**config.mk**
```make
export PLATFORM = asap7
export DESIGN_NAME = multicycle_controller
export DESIGN_NICKNAME = d
export VERILOG_FILES = /design/src/rtl/multicycle_controller.sv
export SDC_FILE = /design/constraint.sdc
export NUM_CORES = 1
export LEC_CHECK = 0
export ABC_AREA = 1
export BUFFER_PORTS_ARGS = -buffer_cell BUFx2_ASAP7_75t_R
export CORE_UTILIZATION = 56
export CORNER = TC
export CTS_CLUSTER_SIZE = 24
export DETAILED_ROUTE_END_ITERATION = 12
export PLACE_DENSITY = 0.88
export SKIP_CTS_REPAIR_TIMING = 1
export SLEW_MARGIN = 15
export SYNTH_ARGS = -nofsm -noshare
export SYNTH_HDL_FRONTEND = slang
export SYNTH_SLANG_ARGS = --single-unit
```
**constraint.sdc**
```tcl
# times in ps, capacitances in fF
create_clock -name clk -period 770 [get_ports clk]
set_clock_uncertainty 20 [all_clocks]
set_input_delay 154 -clock clk [delete_from_list [all_inputs] [get_ports clk]]
set_output_delay 154 -clock clk [all_outputs]
set_load 0.5 [all_outputs]
```
**src/rtl/multicycle_controller.sv**
```systemverilog
// Main control FSM for the multi-cycle RV32 core: sequences fetch/decode/execute/
// memory/write-back and drives datapath selects, write strobes and ALU control.
module multicycle_controller (
    input  logic       clk,
    input  logic       rst_n,
    input  logic [6:0] op,
    input  logic [2:0] funct3,
    input  logic       funct7_5,
    input  logic       zero,
    input  logic       mem_ready,
    output logic       mem_req,
    output logic       mem_write,
    output logic       adr_src,
    output logic       ir_write,
    output logic       pc_write,
    output logic       reg_write,
    output logic [1:0] alu_src_a,
    output logic [1:0] alu_src_b,
    output logic [1:0] result_src,
    output logic [2:0] alu_control,
    output logic       retire,
    output logic       illegal,
    output logic [3:0] state
);

    typedef enum logic [3:0] {
        S_FETCH    = 4'd0,
        S_DECODE   = 4'd1,
        S_MEMADR   = 4'd2,
        S_MEMREAD  = 4'd3,
        S_MEMWB    = 4'd4,
        S_MEMWRITE = 4'd5,
        S_EXECUTER = 4'd6,
        S_EXECUTEI = 4'd7,
        S_ALUWB    = 4'd8,
        S_BRANCH   = 4'd9,
        S_JAL      = 4'd10,
        S_LUI      = 4'd11,
        S_TRAP     = 4'd12
    } state_e;

    localparam logic [6:0] OP_LOAD   = 7'b0000011;
    localparam logic [6:0] OP_STORE  = 7'b0100011;
    localparam logic [6:0] OP_R      = 7'b0110011;
    localparam logic [6:0] OP_I      = 7'b0010011;
    localparam logic [6:0] OP_BRANCH = 7'b1100011;
    localparam logic [6:0] OP_JAL    = 7'b1101111;
    localparam logic [6:0] OP_LUI    = 7'b0110111;

    localparam logic [2:0] ALU_ADD = 3'b000;
    localparam logic [2:0] ALU_SUB = 3'b001;
    localparam logic [2:0] ALU_AND = 3'b010;
    localparam logic [2:0] ALU_OR  = 3'b011;
    localparam logic [2:0] ALU_XOR = 3'b100;
    localparam logic [2:0] ALU_SLT = 3'b101;
    localparam logic [2:0] ALU_SLL = 3'b110;
    localparam logic [2:0] ALU_SRL = 3'b111;

    state_e state_q, state_d;
    state_e decode_next;
    logic   illegal_q, illegal_d;
    logic   mem_req_raw, mem_write_raw, ir_write_raw, pc_write_raw, reg_write_raw, retire_raw;
    logic [2:0] funct_alu;

    // Opcode/funct legality check for the DECODE dispatch.
    always_comb begin
        decode_next = S_TRAP;
        case (op)
            OP_LOAD, OP_STORE: decode_next = (funct3 == 3'b010) ? S_MEMADR : S_TRAP;
            OP_R:              decode_next = (funct3 != 3'b011) ? S_EXECUTER : S_TRAP;
            OP_I:              decode_next = (funct3 != 3'b011) ? S_EXECUTEI : S_TRAP;
            OP_BRANCH:         decode_next = (funct3 == 3'b000 || funct3 == 3'b001) ? S_BRANCH : S_TRAP;
            OP_JAL:            decode_next = S_JAL;
            OP_LUI:            decode_next = S_LUI;
            default:           decode_next = S_TRAP;
        endcase
    end

    always_comb begin
        state_d = state_q;
        case (state_q)
            S_FETCH:    if (mem_ready) state_d = S_DECODE;
            S_DECODE:   state_d = decode_next;
            S_MEMADR:   state_d = (op == OP_STORE) ? S_MEMWRITE : S_MEMREAD;
            S_MEMREAD:  if (mem_ready) state_d = S_MEMWB;
            S_MEMWB:    state_d = S_FETCH;
            S_MEMWRITE: if (mem_ready) state_d = S_FETCH;
            S_EXECUTER, S_EXECUTEI, S_JAL, S_LUI: state_d = S_ALUWB;
            S_ALUWB, S_BRANCH: state_d = S_FETCH;
            S_TRAP:     state_d = S_TRAP;
            default:    state_d = S_FETCH;
        endcase
        illegal_d = illegal_q | (state_d == S_TRAP);
    end

    // NOTE: sequential state uses non-blocking assignments so every flop samples pre-edge values.
    always_ff @(posedge clk) begin
        if (!rst_n) begin
            state_q   <= S_FETCH;
            illegal_q <= 1'b0;
        end else begin
            state_q   <= state_d;
            illegal_q <= illegal_d;
        end
    end

    always_comb begin
        funct_alu = ALU_ADD;
        case (funct3)
            3'b000:  funct_alu = (state_q == S_EXECUTER && funct7_5) ? ALU_SUB : ALU_ADD;
            3'b001:  funct_alu = ALU_SLL;
            3'b010:  funct_alu = ALU_SLT;
            3'b100:  funct_alu = ALU_XOR;
            3'b101:  funct_alu = ALU_SRL;
            3'b110:  funct_alu = ALU_OR;
            3'b111:  funct_alu = ALU_AND;
            default: funct_alu = ALU_ADD;
        endcase
    end

    // NOTE: every output gets a default first so no path through the case infers a latch.
    always_comb begin
        mem_req_raw   = 1'b0;
        mem_write_raw = 1'b0;
        ir_write_raw  = 1'b0;
        pc_write_raw  = 1'b0;
        reg_write_raw = 1'b0;
        retire_raw    = 1'b0;
        adr_src       = 1'b0;
        alu_src_a     = 2'b00;
        alu_src_b     = 2'b00;
        result_src    = 2'b00;
        alu_control   = ALU_ADD;
        case (state_q)
            S_FETCH: begin
                mem_req_raw  = 1'b1;
                alu_src_b    = 2'b10;
                result_src   = 2'b10;
                ir_write_raw = mem_ready;
                pc_write_raw = mem_ready;
            end
            S_DECODE: begin
                alu_src_a = 2'b01;
                alu_src_b = 2'b01;
            end
            S_MEMADR: begin
                alu_src_a = 2'b10;
                alu_src_b = 2'b01;
            end
            S_MEMREAD: begin
                mem_req_raw = 1'b1;
                adr_src     = 1'b1;
            end
            S_MEMWB: begin
                result_src    = 2'b01;
                reg_write_raw = 1'b1;
                retire_raw    = 1'b1;
            end
            S_MEMWRITE: begin
                mem_req_raw   = 1'b1;
                mem_write_raw = 1'b1;
                adr_src       = 1'b1;
                retire_raw    = mem_ready;
            end
            S_EXECUTER: begin
                alu_src_a   = 2'b10;
                alu_control = funct_alu;
            end
            S_EXECUTEI: begin
                alu_src_a   = 2'b10;
                alu_src_b   = 2'b01;
                alu_control = funct_alu;
            end
            S_ALUWB: begin
                reg_write_raw = 1'b1;
                retire_raw    = 1'b1;
            end
            S_BRANCH: begin
                alu_src_a    = 2'b10;
                alu_control  = ALU_SUB;
                pc_write_raw = (funct3 == 3'b000) ? zero : (funct3 == 3'b001) ? ~zero : 1'b0;
                retire_raw   = 1'b1;
            end
            S_JAL: begin
                alu_src_a    = 2'b01;
                alu_src_b    = 2'b10;
                pc_write_raw = 1'b1;
            end
            S_LUI: begin
                alu_src_a = 2'b11;
                alu_src_b = 2'b01;
            end
            default: ;
        endcase
    end

    // Strobes are held off combinationally while reset is asserted.
    assign mem_req   = mem_req_raw   & rst_n;
    assign mem_write = mem_write_raw & rst_n;
    assign ir_write  = ir_write_raw  & rst_n;
    assign pc_write  = pc_write_raw  & rst_n;
    assign reg_write = reg_write_raw & rst_n;
    assign retire    = retire_raw    & rst_n;
    assign illegal   = illegal_q;
    assign state     = state_q;

endmodule

```
==> metrics.md, run 1 <==
| Metric | Value |
|---|---|
| Total net switching power | `approximately 0.000013 W` |
| Pwr Density | `about 2000 mW/mm^2` |
| Worst-margin pin slew | `between 70 and 80 ps` |
| Hold Fails Final Rpt | `0` |
| Syn Area/Cell | `0.107 sq um` |
| First-pass GRT wire length | `472 um` |
| Int Pwr | `0.0000214 W` |
| Delay-heaviest family, CP | `simple AND/OR/NAND/NOR gates` |
| Gr ovfl total | `0` |
| Port Buffers | `35` |
| Ys async rst share | `0` |
| Crit-path max cell delay | `approximately 45 ps` |
| Clock share of power | `0.240` |
| Total CTS buffers | `3` |
| Hold Startpoint | `illegal$_SDFF_PN0_` |
| Number of diodes | `0` |
| Critical Path AT | `about 290 ps` |
| Post-route ant nets | `0` |
| H-Tree Depth | `1` |
| Crit Path Max Fanout | `7` |
| F_max | `approximately 2.2 GHz` |
| Vias in the first global route | `roughly 1,200` |
| Routed WL | `around 270 um` |
| Hold EP | `illegal$_SDFF_PN0_` |
| Clock transition at the registers of the reported paths | `approximately 12 ps` |
| Worst setup path start | `funct3[2]` |
| FF+latch count, synth | `5` |
| Ys Warns | `1` |
| Die ar. | `50.0 sq um` |
| Leak | `between 15 and 20 nW` |
| Most used cell along the critical path | `BUFx2` |
| Pwr Total | `between 0.00003 and 0.00004 W` |
| 1st-iter DRT viols | `28` |
| Critical Path RT | `roughly 600 ps` |
| Sequential share of power | `0.270` |
| Post-synth top area share | `0.122` |
| Ports | `36` |
| Vias | `roughly 1,200` |
| Post-Place Cells | `201` |
| Num rows | `18` |
| Post-DP HPWL | `about 250 um` |
| Setup-failing EPs final | `0` |
| Share of layout cells above drive strength 1 | `0.444` |
| Worst reg2reg path endpoint | `illegal$_SDFF_PN0_` |
| Clk sinks | `5` |
| Startpoint Class | `input pin` |
| RSZ-0062 raised after global routing | `false` |
| Worst R2R Setup Slack | `524 ps` |
| Setup TNS | `0 ps` |
| CTS Root Buffer Type | `BUFx2` |
| Final Cycle Share | `0.604` |
| Top FF cell, synth | `DFFHQNx1` |
| Drc violations | `0` |
| Switching share of total power | `0.381` |
| Die Ht | `7.07 um` |
| Reg-to-reg startpoint | `state[1]$_SDFF_PN0_` |
| Most area-hungry cell type in the Yosys netlist | `NAND2x1` |
| Peak supply drop | `0.889 mV` |
| Max_cap viols | `0` |
| Post-Syn Nets | `150` |
| DIE WIDTH | `roughly 7.1 um` |
| CP max stage cell | `AND5x1` |
| Cells after Synth | `approximately 140` |
| Slew Viols, Final | `0` |
| TritonCTS clock tree | `done` |
| Final std cells w/o fill | `approximately 200` |
| Worst hold path type | `reg2reg` |
| Crit Path Class | `in2out` |
| Top cells by area, synth | `NAND2x1, NOR2x1, DFFHQNx1` |
| Core area | `around 24 sq um` |
| Vias per cell | `approximately 5.8` |
| Pin count of the biggest net entering global routing | `9` |
| Synth cell types | `30` |
| Nets | `between 150 and 200` |
| Outcome | `complete, no violations` |
| Register area share after synthesis | `0.101` |
| CTS max path bufs | `2` |
| TritonRoute pass-1 iters | `2` |
| Cell depth of the worst flop-to-flop path | `7` |
| Synth Cell Area | `approximately 14 sq um` |
| Comb pwr share | `0.490` |
| Clock latency on the worst-skew pair | `approximately 35 ps` |
| Initial Util | `0.590` |
| WP buf/inv | `2` |
| Routed len/inst | `between 1 and 1.5 um` |
| Routability Congestion | `between 0.5 and 0.6` |
| Crit-path cells | `BUFx2, NOR2x1, AND5x1, OAI21x1, NAND2x1, BUFx2` |
| Crit. End Element | `primary output` |
| Final min period | `between 400 and 500 ps` |
| Commonest non-fill, non-tap cell in the layout | `BUFx2` |
| Gr usage total | `0.0706` |
| Rel. slew slack | `0.768` |
| Commonest cells after routing, fill and taps aside | `BUFx2, NAND2x1, NOR2x1, INVx1, AO21x1` |
| Hold path cells | `3` |
| Synth-to-Final Area Change | `23.1%` |
sequential cells by signal (all words and copies together), names as in the netlist:
register / cells
state: 4
illegal: 1
worst max path at each step:
| stage | to | slack (ps) | depth (start not counted) |
|---|---|---|---|
| floorplan | alu_control[0] | 341 | 5 |
| global placement | alu_control[0] | 306 | 6 |
| detailed placement | alu_control[0] | 304 | 6 |
| CTS | alu_control[0] | 304 | 6 |
| global route | alu_control[0] | 301 | 6 |
| finish | alu_control[0] | 305 | 6 |
Yosys cell counts, types with 2 or more instances:
cell	instances
NOR2x2	3
NOR3x1	4
NAND3x1	4
AND3x1	5
AND2x4	5
NOR2x1	18
DFFHQNx1	5
NAND2x2	2
OR3x1	4
AOI21x1	7
AND2x2	7
INVx2	7
NAND2x1	20
BUFx6f	2
INVx1	9
OAI21x1	6
AO21x1	8
OA21x2	5
INVx3	2
AO221x1	2
metal layers:
metal	global-route usage	vias up	wire, um
M1	-	502	-
M4	0.0209	20	22
M2	0.150	589	98
M7	0	-	0
M5	0.0299	0	17
M6	0	0	0
M3	0.143	70	127
cells by family after synthesis:
family	count (synthesis)	synth area share
buffers and inverters	25	0.119
xor gates and xnor gates	1	0.0111
DFF	5	0.101
AOI/OAI and AO/OA	29	0.222
and+or+nand+nor	75	0.547
area by class of cell:
cell class	instances	area, sq um
Fill cell	134	6.69
Tap cell	36	1.05
Multi-Input combinational cell	105	11.2
Sequential cell	5	1.46
Timing Repair Buffer	35	2.55
Inverter	20	1.14
Clock buffer	4	0.292
power groups by stage:
| stage | combinational, W | clock, W | sequential [W] |
|---|---|---|---|
| floorplan | 0.0000125 | 0 | 0.00000945 |
| global route | 0.0000178 | 0.00000870 | 0.00000936 |
| CTS | 0.0000171 | 0.00000824 | 0.00000932 |
| global placement | 0.0000169 | 0 | 0.00000948 |
| finish | 0.0000169 | 0.00000828 | 0.00000933 |
| detailed placement | 0.0000170 | 0 | 0.00000952 |
worst reg2reg max path, stage delays in order, from the launching register on:
cell,delay (ps)
DFFHQNx1,81
INVx5,19
NOR2x2,22
AND2x4,31
OAI21x1,15
OAI21x1,15
NAND2x1,16
OAI21x1,15
stage by stage:
step	setup slack [ps]	hold slack (ps)	instance area, sq um	util
finish	305	45.1	17.7	0.726
global route	301	49.4	17.7	0.726
CTS	304	45.8	17.7	0.726
detailed placement	304	46.0	17.4	0.714
global placement	306	44.0	17.4	0.714
floorplan	341	42.6	14.4	-
Note: power is estimated with default switching activity, not from simulation.
==> inputs of run 2 (changes only) <==
--- a/config.mk
+++ b/config.mk
@@ -7,11 +7,11 @@
 export LEC_CHECK = 0
 export ABC_AREA = 1
 export BUFFER_PORTS_ARGS = -buffer_cell BUFx2_ASAP7_75t_R
-export CORE_UTILIZATION = 56
+export CORE_UTILIZATION = 52
 export CORNER = TC
 export CTS_CLUSTER_SIZE = 24
 export DETAILED_ROUTE_END_ITERATION = 12
-export PLACE_DENSITY = 0.88
+export PLACE_DENSITY = 0.82
 export SKIP_CTS_REPAIR_TIMING = 1
 export SLEW_MARGIN = 15
 export SYNTH_ARGS = -nofsm -noshare
==> constraint.sdc (replaced) <==
# times in ps, capacitances in fF
create_clock -name clk -period 460 [get_ports clk]
set_clock_uncertainty 20 [all_clocks]
set_input_delay 92 -clock clk [delete_from_list [all_inputs] [get_ports clk]]
set_output_delay 92 -clock clk [all_outputs]
set_load 0.5 [all_outputs]
==> metrics.md, run 2 (synthesis gave the netlist of run 1 again) <==
| Metric | Value |
|---|---|
| Crit. End Element | `primary output` |
| Max reg flops | `4` |
| Crit-path cells | `INVx5, NOR2x2, AND2x2, INVx1, OR3x1, AOI21x1, BUFx2` |
| Delay-heaviest family, CP | `flip-flops` |
| Share of layout cells above drive strength 1 | `0.444` |
| Startpoint Class | `flip-flop` |
| Rel. slew slack | `0.765` |
| Critical Path AT | `between 200 and 300 ps` |
| Crit-path max cell delay | `between 80 and 90 ps` |
| DIE WIDTH | `~7.3 um` |
| H-Tree Depth | `1` |
| Leak | `about 16 nW` |
| Filler Cells Inserted | `175` |
| Switching share of total power | `0.384` |
| First-pass GRT wire length | `469 um` |
| Peak supply drop | `~1.5 mV` |
| Crit Path Class | `reg2out` |
| Total CTS buffers | `3` |
| Clock latency on the worst-skew pair | `about 35 ps` |
| Synth-to-Final Area Change | `23.5%` |
| Setup TNS | `0 ps` |
| CTS max path bufs | `2` |
| WP buf/inv | `3` |
| Hold Slack | `between 40 and 50 ps` |
| Drc violations | `0` |
| Num rows | `19` |
| Vias per cell | `5.75` |
| Nets | `about 190` |
| Vias | `roughly 1,200` |
| Int Pwr | `0.0000358 W` |
| Commonest cells after routing, fill and taps aside | `BUFx2, NAND2x1, NOR2x1, INVx1, AO21x1` |
| Die ar. | `~53 sq um` |
| Total net switching power | `0.0000223 W` |
| F_max | `approximately 2.7 GHz` |
| Pwr Density | `between 3000 and 4000 mW/mm^2` |
| Gr usage total | `0.0678` |
| Initial Util | `0.541` |
| Commonest non-fill, non-tap cell in the layout | `BUFx2` |
| Port Buffers | `35` |
| Critical Path RT | `approximately 350 ps` |
| Final instance area | `between 15 and 20 sq um` |
| Ports | `36` |
| Post-route ant nets | `0` |
| TritonCTS clock tree | `done` |
| Worst-margin pin slew | `75.1 ps` |
| Vias in the first global route | `1,192` |
| Crit Path Max Fanout | `7` |
| Core area | `around 27 sq um` |
| RSZ-0062 raised after global routing | `false` |
| Routability Congestion | `roughly 0.49` |
| Pin count of the biggest net entering global routing | `9` |
| Post-DP Area | `around 17 sq um` |
| Outcome | `complete, no violations` |
| Routed len/inst | `approximately 1.3 um` |
| Clk sinks | `5` |
| Hold Fails Final Rpt | `0` |
| Comb pwr share | `0.491` |
| CTS Root Buffer Type | `BUFx2` |
| Gr ovfl total | `0` |
| Die Ht | `~7.3 um` |
| Post-DP HPWL | `253 um` |
| Final min period | `around 370 ps` |
| Clock transition at the registers of the reported paths | `~12 ps` |
| Number of diodes | `0` |
| Worst hold path type | `reg2reg` |
| 1st-iter DRT viols | `12` |
| CP max stage cell | `DFFHQNx1` |
| Setup-failing EPs final | `0` |
| Routed WL | `around 280 um` |
| Clock share of power | `0.241` |
| Sequential share of power | `0.268` |
| Max_cap viols | `0` |
| Final Cycle Share | `0.810` |
| TritonRoute pass-1 iters | `2` |
| Slew Viols, Final | `0` |
-- run 2: routing by layer --
metal / vias up / GRT usage / routed length [um]
M1: 502 / - / -
M2: 612 / 0.127 / 92
M3: 59 / 0.158 / 149
M4: 17 / 0.0195 / 25
M5: 0 / 0.0199 / 10
M6: 0 / 0 / 0
M7: - / 0 / 0
-- run 2: worst paths after layout --
kind                            start                  to  slack (ps)  depth (start not counted)
setup / recovery  state[1]$_SDFF_PN0_            pc_write          87                          7
hold / removal     illegal$_SDFF_PN0_  illegal$_SDFF_PN0_          45                          3
hold reg to reg    illegal$_SDFF_PN0_  illegal$_SDFF_PN0_          45                          3
setup reg to reg  state[1]$_SDFF_PN0_  illegal$_SDFF_PN0_         212                          7
-- run 2: final cells by class --
| type | count | area, sq um | share of cell area |
|---|---|---|---|
| flip-flops and latches | 5 | 1.46 | 0.0820 |
| well taps | 38 | 1.11 | 0.0623 |
| clock buffers | 4 | 0.292 | 0.0164 |
| multi-input cells | 105 | 11.2 | 0.632 |
| inverters | 20 | 1.14 | 0.0640 |
| repair buffers | 35 | 2.55 | 0.144 |
-- run 2: power groups by stage --
stage               combinational [W]  clock (W)  sequential, W
finish                      0.0000285  0.0000140      0.0000156
global route                0.0000299  0.0000148      0.0000157
CTS                         0.0000288  0.0000139      0.0000156
detailed placement          0.0000287          0      0.0000159
global placement            0.0000283          0      0.0000159
floorplan                   0.0000209          0      0.0000158
-- run 2: through the flow --
step                      setup WS, ps  std cells  utilization  power (W)
after global placement             120        203        0.657  0.0000441
after detailed placement           117        203        0.657  0.0000446
after global routing              77.4        207        0.668  0.0000604
after CTS                         87.4        207        0.668  0.0000582
final                             87.3        207        0.668  0.0000581
after floorplan                    153        135            -  0.0000367
-- run 2: tightest hold or removal path: cells and delay by family (launching register included) --
kind	cells	cell delay (ps)
AO/OA/AOI/OAI	1	8
flip-flops	1	47
AND/OR/NAND/NOR	1	12
buffers and inverters	1	10
